**src/rtl/cu_pkg.sv**
```systemverilog
// Shared encodings for the control unit: opcodes, register addresses,
// ALU operation codes, FSM states and the control word layout.
package cu_pkg;

  localparam logic [4:0] OP_NOP    = 5'b00000;
  localparam logic [4:0] OP_LD_DIR = 5'b00001;
  localparam logic [4:0] OP_ST_DIR = 5'b00010;
  localparam logic [4:0] OP_LD_IMM = 5'b00011;
  localparam logic [4:0] OP_ADD    = 5'b00100;
  localparam logic [4:0] OP_SUB    = 5'b00101;
  localparam logic [4:0] OP_AND    = 5'b00110;
  localparam logic [4:0] OP_OR     = 5'b00111;
  localparam logic [4:0] OP_JZ     = 5'b01000;
  localparam logic [4:0] OP_JC     = 5'b01001;
  localparam logic [4:0] OP_HALT   = 5'b11111;

  localparam logic [2:0] REG_PC   = 3'd0;
  localparam logic [2:0] REG_DPTR = 3'd1;
  localparam logic [2:0] REG_A    = 3'd2;
  localparam logic [2:0] REG_TEMP = 3'd3;
  localparam logic [2:0] REG_ACC  = 3'd7;

  localparam logic [2:0] ALU_PASS_B = 3'b000;
  localparam logic [2:0] ALU_ADD    = 3'b001;
  localparam logic [2:0] ALU_SUB    = 3'b010;
  localparam logic [2:0] ALU_AND    = 3'b011;
  localparam logic [2:0] ALU_OR     = 3'b100;
  localparam logic [2:0] ALU_SHL    = 3'b101;
  localparam logic [2:0] ALU_INC_B  = 3'b110;
  localparam logic [2:0] ALU_DEC_B  = 3'b111;

  typedef enum logic [3:0] {
    S_INIT, S_F0, S_F1, S_F2, S_DEC,
    S_E0, S_E1, S_E2, S_E3, S_E4, S_HALT
  } state_t;

  typedef struct packed {
    logic       ir_sclr;
    logic       mar_sclr;
    logic       enaf;
    logic [2:0] selop;
    logic [1:0] shamt;
    logic       bank_wr_en;
    logic [2:0] busB_addr;
    logic [2:0] busC_addr;
    logic       ir_en;
    logic       mar_en;
    logic       mdr_en;
    logic       wr_rdn;
    logic       mdr_alu_n;
    logic       halted;
    logic       illegal;
  } ctrl_t;

  function automatic logic opc_is_alu(input logic [4:0] op);
    return op[4:2] == 3'b001;
  endfunction

  function automatic logic opc_legal(input logic [4:0] op);
    return (op <= OP_JC) || (op == OP_HALT);
  endfunction

  // ADD/SUB/AND/OR occupy consecutive opcodes and consecutive selop codes
  function automatic logic [2:0] opc_alu_sel(input logic [4:0] op);
    return {1'b0, op[1:0]} + 3'd1;
  endfunction

endpackage

```
**src/rtl/cu_decode.sv**
```systemverilog
// Combinational control-word decode from FSM state, latched opcode and flags.
module cu_decode
  import cu_pkg::*;
#(
  parameter int OPC_W = 5
) (
  input  state_t           state,
  input  logic [OPC_W-1:0] op,
  input  logic [OPC_W-1:0] instruction,
  input  logic             c,
  input  logic             z,
  output ctrl_t            ctrl
);

  logic is_dir;
  assign is_dir = (op == OP_LD_DIR) || (op == OP_ST_DIR);

  always_comb begin
    ctrl = '0;
    case (state)
      S_INIT: begin
        ctrl.ir_sclr  = 1'b1;
        ctrl.mar_sclr = 1'b1;
      end
      S_F0: ctrl.mar_en = 1'b1;
      S_F1, S_E1: begin
        ctrl.mdr_en     = 1'b1;
        ctrl.selop      = ALU_INC_B;
        ctrl.bank_wr_en = 1'b1;
        ctrl.busB_addr  = REG_PC;
        ctrl.busC_addr  = REG_PC;
      end
      S_F2:  ctrl.ir_en   = 1'b1;
      S_DEC: ctrl.illegal = !opc_legal(instruction);
      S_E0: begin
        if (opc_is_alu(op)) begin
          ctrl.bank_wr_en = 1'b1;
          ctrl.busB_addr  = REG_A;
          ctrl.busC_addr  = REG_ACC;
          ctrl.selop      = opc_alu_sel(op);
          ctrl.enaf       = 1'b1;
        end else begin
          ctrl.mar_en = 1'b1;
        end
      end
      S_E2: begin
        if (is_dir) begin
          ctrl.mar_en    = 1'b1;
          ctrl.mdr_alu_n = 1'b1;
        end else if (op == OP_LD_IMM) begin
          ctrl.bank_wr_en = 1'b1;
          ctrl.busC_addr  = REG_ACC;
          ctrl.mdr_alu_n  = 1'b1;
        end else if ((op == OP_JZ && z) || (op == OP_JC && c)) begin
          ctrl.bank_wr_en = 1'b1;
          ctrl.busC_addr  = REG_PC;
          ctrl.mdr_alu_n  = 1'b1;
        end
      end
      S_E3: begin
        ctrl.mdr_en = 1'b1;
        if (op == OP_ST_DIR) begin
          ctrl.busB_addr = REG_ACC;
          ctrl.selop     = ALU_PASS_B;
        end
      end
      S_E4: begin
        if (op == OP_ST_DIR) begin
          ctrl.wr_rdn = 1'b1;
        end else begin
          ctrl.bank_wr_en = 1'b1;
          ctrl.busC_addr  = REG_ACC;
          ctrl.mdr_alu_n  = 1'b1;
        end
      end
      S_HALT:  ctrl.halted = 1'b1;
      default: ctrl = '0;
    endcase
  end

endmodule

```
**src/rtl/control_unit.sv**
```systemverilog
// Moore fetch/decode/execute sequencer driving memory_system control inputs.
//   state | meaning
//   INIT  | clear IR and MAR
//   F0-F2 | MAR<-PC, MDR<-mem & PC++, IR<-MDR
//   DEC   | sample opcode, flag illegal
//   E0-E4 | execute (E0/E1 double as operand fetch)
//   HALT  | idle until start
module control_unit
  import cu_pkg::*;
#(
  parameter int OPC_W     = 5,
  parameter bit RST_FETCH = 1'b1
) (
  input  logic             clk,
  input  logic             rst,
  input  logic             start,
  input  logic [OPC_W-1:0] instruction,
  input  logic             C,
  input  logic             N,
  input  logic             P,
  input  logic             Z,
  output logic             ir_sclr,
  output logic             mar_sclr,
  output logic             enaf,
  output logic [2:0]       selop,
  output logic [1:0]       shamt,
  output logic             bank_wr_en,
  output logic [2:0]       busB_addr,
  output logic [2:0]       busC_addr,
  output logic             ir_en,
  output logic             mar_en,
  output logic             mdr_en,
  output logic             wr_rdn,
  output logic             mdr_alu_n,
  output logic             halted,
  output logic             illegal
);

  state_t           state;
  logic [OPC_W-1:0] op_q;
  ctrl_t            ctrl;

  // N and P are carried for future conditional branches
  logic unused_flags;
  assign unused_flags = N ^ P;

  always_ff @(posedge clk or posedge rst) begin
    if (rst) begin
      state <= S_INIT;
      op_q  <= '0;
    end else begin
      case (state)
        S_INIT: state <= RST_FETCH ? S_F0 : S_HALT;
        S_F0:   state <= S_F1;
        S_F1:   state <= S_F2;
        S_F2:   state <= S_DEC;
        S_DEC: begin
          op_q <= instruction;
          if (instruction == OP_HALT)
            state <= S_HALT;
          else if (opc_legal(instruction) && instruction != OP_NOP)
            state <= S_E0;
          else
            state <= S_F0;
        end
        S_E0:   state <= opc_is_alu(op_q) ? S_F0 : S_E1;
        S_E1:   state <= S_E2;
        S_E2:   state <= (op_q == OP_LD_DIR || op_q == OP_ST_DIR) ? S_E3 : S_F0;
        S_E3:   state <= S_E4;
        S_E4:   state <= S_F0;
        S_HALT: if (start) state <= S_F0;
        default: state <= S_INIT;
      endcase
    end
  end

  cu_decode #(.OPC_W(OPC_W)) u_decode (
    .state       (state),
    .op          (op_q),
    .instruction (instruction),
    .c           (C),
    .z           (Z),
    .ctrl        (ctrl)
  );

  assign ir_sclr    = ctrl.ir_sclr;
  assign mar_sclr   = ctrl.mar_sclr;
  assign enaf       = ctrl.enaf;
  assign selop      = ctrl.selop;
  assign shamt      = ctrl.shamt;
  assign bank_wr_en = ctrl.bank_wr_en;
  assign busB_addr  = ctrl.busB_addr;
  assign busC_addr  = ctrl.busC_addr;
  assign ir_en      = ctrl.ir_en;
  assign mar_en     = ctrl.mar_en;
  assign mdr_en     = ctrl.mdr_en;
  assign wr_rdn     = ctrl.wr_rdn;
  assign mdr_alu_n  = ctrl.mdr_alu_n;
  assign halted     = ctrl.halted;
  assign illegal    = ctrl.illegal;

endmodule

```
**config.mk**
```make
export PLATFORM = asap7
export DESIGN_NAME = control_unit
export DESIGN_NICKNAME = d
export VERILOG_FILES = /design/src/rtl/cu_pkg.sv /design/src/rtl/cu_decode.sv /design/src/rtl/control_unit.sv
export SDC_FILE = /design/constraint.sdc
export NUM_CORES = 1
export LEC_CHECK = 0
export ABC_AREA = 1
export ABC_CLOCK_PERIOD_IN_PS = 210
export BUFFER_PORTS_ARGS = -buffer_cell BUFx4_ASAP7_75t_R
export CAP_MARGIN = 20
export CELL_PAD_IN_SITES_DETAIL_PLACEMENT = 1
export CELL_PAD_IN_SITES_GLOBAL_PLACEMENT = 1
export CORE_AREA = 1 1 8.7 8.9
export CORNER = TC
export CTS_CLUSTER_DIAMETER = 30
export CTS_CLUSTER_SIZE = 25
export DETAILED_ROUTE_END_ITERATION = 10
export DIE_AREA = 0 0 9.7 9.9
export PLACE_DENSITY = 0.74
export SLEW_MARGIN = 30
export SYNTH_ARGS = -nofsm -noshare
export SYNTH_HDL_FRONTEND = slang
export SYNTH_HIERARCHICAL = 1
export SYNTH_MINIMUM_KEEP_SIZE = 0
export SYNTH_SLANG_ARGS = --single-unit
```
**constraint.sdc**
```tcl
# times in ps, capacitances in fF
create_clock -name clk -period 210 [get_ports clk]
set_input_delay 21 -clock clk [delete_from_list [all_inputs] [get_ports clk]]
set_output_delay 21 -clock clk [all_outputs]
set_load 1 [all_outputs]
```
* Yosys cells after proc, flatten, opt, wreduce, memory -nomap -nowiden
Cells that the tools add are included.
Cells by class: add/subtract/negate cells 1, $lt $le $gt $ge 1, eq/ne operators 18, mux-type cells 33, reduce and logical (&&, ||, !) cells 12
Operators with widths (number):
- 4-bit one-hot mux with 10 select lines | 1
- 3-bit two-way mux | 6
- 4-bit by 3-bit equality test with 1-bit output (second input constant) | 4
- 4-bit two-way mux | 4
- 1-bit two-way mux | 14
- 4-bit equality test (second input constant) | 3
- 3-bit one-hot mux with 2 select lines | 2
- 5-bit by 2-bit equality test with 1-bit output (second input constant) | 2
- 5-bit by 4-bit equality test with 1-bit output (second input constant) | 2
- 3-bit one-hot mux with 3 select lines | 1
- 4-bit by 2-bit equality test with 1-bit output (second input constant) | 2
- 7-bit two-way mux | 1
- 5-bit by 1-bit equality test with 1-bit output (second input constant) | 1
- 5-bit equality test (second input constant) | 1
- 5-bit by 4-bit <= comparator with 1-bit output (second input constant) | 1
- 5-bit nonzero test | 1
- 4-bit by 1-bit equality test with 1-bit output (second input constant) | 1
- 4-bit zero test | 1
- 1-bit one-hot mux with 4 select lines | 1
- 2-bit OR reduction | 2
- 2-bit by 1-bit adder with 3-bit output (second input constant) | 1
- 3-bit by 1-bit equality test with 1-bit output (second input constant) | 1
- 1-bit logical AND | 3
- 1-bit logical OR | 3
- other kinds (6) | 6
Storage, ports and cells: register bits after elaboration 9, bits of input ports 12, output and inout bits 22, word-level logic and storage cells 67

* Logic depth before layout (Yosys ltp)
Gate-level depths: netlist (run 1).
word-level depth 7, mapped depth 8, depth with buffers taken out 6

* Hierarchy
Netlist (run 1), hierarchy kept.
Modules (own cells, without submodules):
- control_unit | instances 1, cells each 80, area an instance 10.293 um^2, seq. area each 3.412 um^2
- cu_decode | instances 1, cells each 64, area an instance 6.707 um^2, seq. area each 0.000 um^2

* Worst setup path before layout (run 1)
Ideal clock, no wire load.
kind flip-flop to output port, start point register state[1], end point output port busC_addr[1], arrival time 224.6 ps, required time 189.0 ps, path slack -35.6 ps, stages on the path, launching flop included 9, path buffers 2, cell sequence DFFASRHQNx1 -> BUFx3 -> INVx1 -> INVx3 -> NAND3x2 -> NOR2x2 -> AOI21x1 -> NAND2x1 -> BUFx2
Between the ends: word-level cells in the longest chain between the ends 2, elaborated cells between the ends (all ways) 4, those cells by class eq/ne (3); mux (1)
Ends and longest elaborated chain:
- from (decl) | line control_unit.sv:39 | state_t state;
- from (signal assigned) | line control_unit.sv:53 | S_INIT: state <= RST_FETCH ? S_F0 : S_HALT;
- from (signal assigned) | line control_unit.sv:66 | S_E0: state <= opc_is_alu(op_q) ? S_F0 : S_E1;
- from (signal assigned) | line control_unit.sv:68 | S_E2: state <= (op_q == OP_LD_DIR || op_q == OP_ST_DIR) ? S_E3 : S_F0;
- 4-bit equality test or 4-bit by 3-bit equality test with 1-bit output (tied branches) | line cu_decode.sv:20 | case (state)
- 3-bit one-hot mux with 3 select lines (*) | line cu_decode.sv:20
- to (decl) | line control_unit.sv:29 | output logic [2:0] busC_addr,
Mark *: on every way between the ends. The rest lies on a longest branch, timed or not.

* Final worst setup path (run 1)
start point register state[3], end point output port busB_addr[0]
Between the ends: word-level cells in the longest chain between the ends 2, elaborated cells between the ends (all ways) 3, those cells by class eq/ne (2); mux (1)
Ends and longest elaborated chain:
- 4-bit equality test or 4-bit by 3-bit equality test with 1-bit output (tied branches) | line cu_decode.sv:20
- 3-bit one-hot mux with 2 select lines (*) | line cu_decode.sv:20
- to (decl) | line control_unit.sv:28 | output logic [2:0] busB_addr,
Marks and branches as above.

==> results_dict.tcl, run 1 <==
set metrics [dict create \
    die_y_um 9.90 \
    drt_first_pass_iters 2 \
    htreeDepth 1 \
    die_area_um2 96.0 \
    avgRoutedWirePerCell_um 1.32 \
    max_stage_delay_ps 83 \
    drt-total-wl_um 368 \
    rsz0062_at_grt "yes" \
    nets 235 \
    grtUsagem3_pct 11.3 \
    synthMostInstantiatedCell "NOR2x1" \
    io_buffers 29 \
    drive_gt1_share_pct 60.4 \
    violations "setup timing" \
    clk_pin_slew_worst_paths_ps 18 \
    cp_cell_sequence "INVx8 -> INVx5 -> BUFx6f -> OR4x2 -> NOR2x1 -> BUFx4" \
    synth_top_area_share_pct 20.1 \
    grt_pass1_vias 1462 \
    multiInputGateArea_um2 11.5 \
    finalWeightedCongestion 0.511 \
    cp-end-kind "output port" \
    relSlewSlack_pct 75.8 \
    grt.total_usage_pct 5.08 \
    worstPathArrival_ps 256 \
    grt_max_degree 10 \
    hold_violations 0 \
    setup_ws_ps -66.6 \
    power.density_mw_per_mm2 27300 \
    drtAntennaViolNets 0 \
    peakVddDrop_v 0.00398 \
    clk_latency_ps 39 \
    cts_sinks 9 \
    critPathSlowestCell "DFFASRHQNx1" \
    status "complete, but fails checks" \
    vias 1383 \
    period_share_pct 132 \
    cts_max_path_buffers 2 \
    ys_ff_latch 9 \
    synthTopCellsByArea "DFFASRHQNx1 20%, NOR2x1 10%, NAND2x1 8.2%" \
    dp_hpwl_um 310 \
    busiest_layer "M3" \
    start_kind "flop" \
    ios 34 \
    grt_pass1_wl_um 644 \
    antenna_cells 0 \
    die_x_um 9.70 \
    required_ps 189 \
    maxCapViolCount 0 \
    synth_ff_type "DFFASRHQNx1" \
    dp_cells 258 \
    netlist_instances 144 \
    final_max_slew_viol_count 0 \
    finalSetupViolCount 29 \
    fin_hold_ws_ps 3.42 \
    p_leak_nw 28.5 \
    syn_to_final_growth_pct 61.1 \
    cts_hold_buf 0 \
    yosys_warnings 33 \
    vias_per_cell 4.97 \
    async_flop_share_pct 100 \
    cts_tree "done" \
    cp_max_fo 4 \
    finalClockSkew_ps 2.40 \
    core_area_um2 58.0 \
    use_m4_pct 1.32 \
    min-delay-path-class "in -> async" \
    fin_crit_ps 277 \
    path_class "reg -> out" \
    post-route-util_pct 47.2 \
    synth.distinct_cells 38 \
    layout.cells.non_filler 278 \
    cts-root-buf "BUFx2" \
    gr-total-overflow 0 \
    use_m2_pct 10.1 \
    ys_seq_area_share_pct 20.1 \
    nFillCells 420 \
    tightest_slew_ps 77.4 \
    rows 28 \
    max_freq_mhz 3620 \
    netlist.top_cell.by_area "DFFASRHQNx1" \
    drc 0 \
    cts_buffers 3 \
    start_util_pct 29.3 \
    regArea_um2 3.41 \
    synthTopCellsByCount "20 x NOR2x1, 17 x INVx1, 16 x NAND2x1, 9 x DFFASRHQNx1, 7 x AOI21x1" \
    drt_iter0_drc 16 \
    avgSynthCellArea_um2 0.118 \
    syn_area_um2 17.0 \
]
## metal layers
metal	vias up	wire length (µm)	share of wire, %
M7	-	0	0
M6	0	0	0
M5	0	11	3.0
M4	12	15	4.1
M3	38	200	54
M2	735	140	38
M1	598	-	-
## worst paths after layout
check / start / end / slack (ps) / cells past startpoint
worst max-delay path: state[3]$_DFFE_PP0P_ / busB_addr[0] / -67 / 6
min in group clk: instruction[4] / op_q[4]$_DFFE_PP0P_ / 14 / 3
worst max register to register: state[3]$_DFFE_PP0P_ / state[0]$_DFFE_PP0P_ / -34 / 9
worst min register to register: op_q[4]$_DFFE_PP0P_ / op_q[4]$_DFFE_PP0P_ / 76 / 2
max in group asynchronous: rst / op_q[2]$_DFFE_PP0P_ / 187 / 2
worst min-delay path: rst / state[2]$_DFFE_PP0P_ / 3 / 2
## metrics by stage
step	cell area (µm²)	total power [mW]	TNS (ps)	worst slack, ps
after detailed placement	23.7	0.596	-493	-34.7
after global placement	23.7	0.591	-433	-30.4
after CTS	25.9	0.705	-1270	-68.8
after floorplan	17.5	0.435	-60.1	-25.7
final	27.4	0.747	-1367	-66.6
after global routing	27.4	0.780	-1582	-72.7
## repair_timing
action,4_1_cts,5_1_grt
gates resized for setup,46,17
cloned,0,0
setup buffers,6,11
endpoints found under the setup margin,29,29
pin swaps,21,8
endpoints found under the hold margin,0,0
## registers in the layout, indices dropped and copies added, names as in the netlist
register / count
state: 4
op_q: 5
## layout make-up
type	instances	area share [%]
Clock buffer	4	1.06
Inverter	25	5.75
Multi-Input combinational cell	97	42.2
Sequential cell	9	12.5
Tap cell	56	5.96
Tie cell	11	1.76
Timing Repair Buffer	76	30.8
## cell families after synthesis
group                     synth area share, %
DFF                                      20.1
xor gates and xnor gates                 1.89
other                                   0.515
buffers and inverters                    15.2
and+or+nand+nor                          45.2
AOI/OAI and AO/OA                        17.2
## power by group
group	internal, mW	switching [mW]
clock network	0.0192	0.0178
logic	0.327	0.282
registers	0.0826	0.0187
total	0.429	0.318
## placed cells by master (no fill, tap or decap), drive strengths merged
| cell type | count |
|---|---|
| BUF | 80 |
| INV | 25 |
| NOR2 | 23 |
| NAND2 | 21 |
| DFFASRHQN | 9 |
| TIEHI | 9 |
| AOI21 | 7 |
| AO21 | 7 |
| AND4 | 5 |
| AND2 | 5 |
| NOR3 | 4 |
| NAND3 | 4 |
| AND3 | 4 |
| OA21 | 3 |
| AO22 | 3 |
| OR4 | 3 |
| XOR2 | 2 |
| AOI211 | 2 |
| OAI21 | 2 |
| TIELO | 2 |
| AND5 | 1 |
| AOI22 | 1 |
## worst max-delay path: cells and delay by family, from the launching register on
| family | cells | cell delay [ps] |
|---|---|---|
| buf+inv | 4 | 69 |
| flops | 1 | 83 |
| simple gates | 2 | 63 |
Note: power is estimated with default switching activity, not from simulation.
==> inputs of run 2 (changes only) <==
Settings changed: SETUP_SLACK_MARGIN set to 5.0.
==> run 2 against run 1 <==
Compared with the run above:
- the flow still finishes with violations (setup timing)
- global-route usage fell by 0.27 points
- first-iteration DRC count fell by 56%
- utilization fell by 0.78 points
- register-to-register slack got worse by 20 ps
- critical path type unchanged
- critical endpoint is now mdr_en
==> results_dict.tcl, run 2 (synthesis gave the netlist of run 1 again) <==
set metrics [dict create \
    grt_pass1_wl_um 604 \
    grt_max_degree 10 \
    finalClockSkew_ps 2.88 \
    drt_iter0_drc 7 \
    regMostFlops "op_q" \
    nets 233 \
    required_ps 189 \
    top_regs "op_q (5), state (4)" \
    placed_cell_area_um2 23.7 \
    final_area_um2 26.9 \
    finalWeightedCongestion 0.512 \
    maxCapViolCount 0 \
    cts_buffers 3 \
    clk_latency_ps 40 \
    cts_sinks 9 \
    grt_pass1_vias 1411 \
    p_leak_nw 28.2 \
    cts_hold_buf 0 \
    ios 34 \
    start_kind "flop" \
    htreeDepth 1 \
    hold_violations 0 \
    drive_gt1_share_pct 59.5 \
    final_max_slew_viol_count 0 \
    die_x_um 9.70 \
    power.total_mw 0.720 \
    avgRoutedWirePerCell_um 1.33 \
    cts-root-buf "BUFx2" \
    worstPathArrival_ps 256 \
    die_area_um2 96.0 \
    layout.cells.non_filler 276 \
    cts_max_path_buffers 2 \
    violations "setup timing" \
    layout_common_cells "34 x BUFx3, 18 x BUFx6f, 16 x NOR2x1" \
    cp-end-kind "output port" \
    rsz0062_at_grt "yes" \
    clk_pin_slew_worst_paths_ps 20 \
    fin_crit_ps 277 \
    finalSetupViolCount 29 \
    rows 28 \
    core_area_um2 58.0 \
    tightest_slew_ps 76.6 \
    power.density_mw_per_mm2 26800 \
    drt_first_pass_iters 3 \
    vias_per_cell 5.02 \
    setup_ws_ps -67.0 \
    drtAntennaViolNets 0 \
    die_y_um 9.90 \
    antenna_cells 0 \
    gr-total-overflow 0 \
    max_freq_mhz 3610 \
    min-delay-path-class "in -> async" \
    io_buffers 29 \
    dp_cells 259 \
    final_common_cell "BUFx3" \
    vias 1386 \
    grt.total_usage_pct 4.81 \
    largest_register_ffs 5 \
    cts_tree "done" \
    drc 0 \
    syn_to_final_growth_pct 58.4 \
    period_share_pct 132 \
    dp_hpwl_um 305 \
    relSlewSlack_pct 76.1 \
    start_util_pct 29.3 \
    peakVddDrop_v 0.00398 \
    cp_max_fo 3 \
    status "complete, but fails checks" \
    drt-total-wl_um 366 \
    path_class "reg -> out" \
]
## run 2: worst paths after layout
check | depth (start not counted) | startpoint | slack (ps) | to
worst max-delay path | 6 | state[3]$_DFFE_PP0P_ | -67 | mdr_en
worst min-delay path | 2 | rst | 0.4 | op_q[0]$_DFFE_PP0P_
worst max register to register | 10 | state[3]$_DFFE_PP0P_ | -54 | state[0]$_DFFE_PP0P_
worst min register to register | 2 | op_q[4]$_DFFE_PP0P_ | 76 | op_q[4]$_DFFE_PP0P_
max in group asynchronous | 2 | rst | 188 | state[0]$_DFFE_PP0P_
min in group clk | 3 | instruction[4] | 13 | op_q[4]$_DFFE_PP0P_
## run 2: critical path: stages, from the launching register on
cell	delay, ps
DFFASRHQNx1	83
INVx8	16
INVx5	10
BUFx6f	18
OR4x2	52
NAND2x1	18
BUFx4f	19
## run 2: repair_timing
| item | in CTS | in global routing |
|---|---|---|
| setup buffers | 5 | 9 |
| gates resized for setup | 40 | 17 |
| pin swaps | 15 | 11 |
| endpoints found under the setup margin | 29 | 29 |
## run 2: metal layers
metal	vias to the layer above	GRT usage, %	routed length, µm
M4	12	1.45	17
M5	0	1.76	11
M6	0	0	0
M2	736	9.68	143
M3	43	10.3	194
M7	-	0	0
M1	595	-	-
## run 2: metrics by stage
step	hold WS [ps]	util, %	setup slack, ps	TNS [ps]
floorplan	18.6	-	-25.7	-60.0
global placement	48.6	40.9	-30.1	-421
detailed placement	49.2	40.9	-33.3	-487
CTS	0.775	44.1	-69.0	-1265
global route	0.843	46.5	-74.9	-1794
finish	0.429	46.5	-67.0	-1583
## run 2: layout make-up
| cell class | count | area [µm²] |
|---|---|---|
| Tap cell | 56 | 1.63 |
| Clock buffer | 4 | 0.423 |
| Multi-Input combinational cell | 97 | 11.3 |
| Inverter | 25 | 1.56 |
| Timing Repair Buffer | 74 | 8.12 |
| Fill cell | 416 | 31.0 |
| Tie cell | 11 | 0.481 |
| Sequential cell | 9 | 3.41 |
## run 2: power by group
| group | total (mW) | internal, mW | switching (mW) |
|---|---|---|---|
| Clock | 0.0535 | 0.0344 | 0.0190 |
| Sequential | 0.101 | 0.0825 | 0.0188 |
| Combinational | 0.566 | 0.300 | 0.266 |
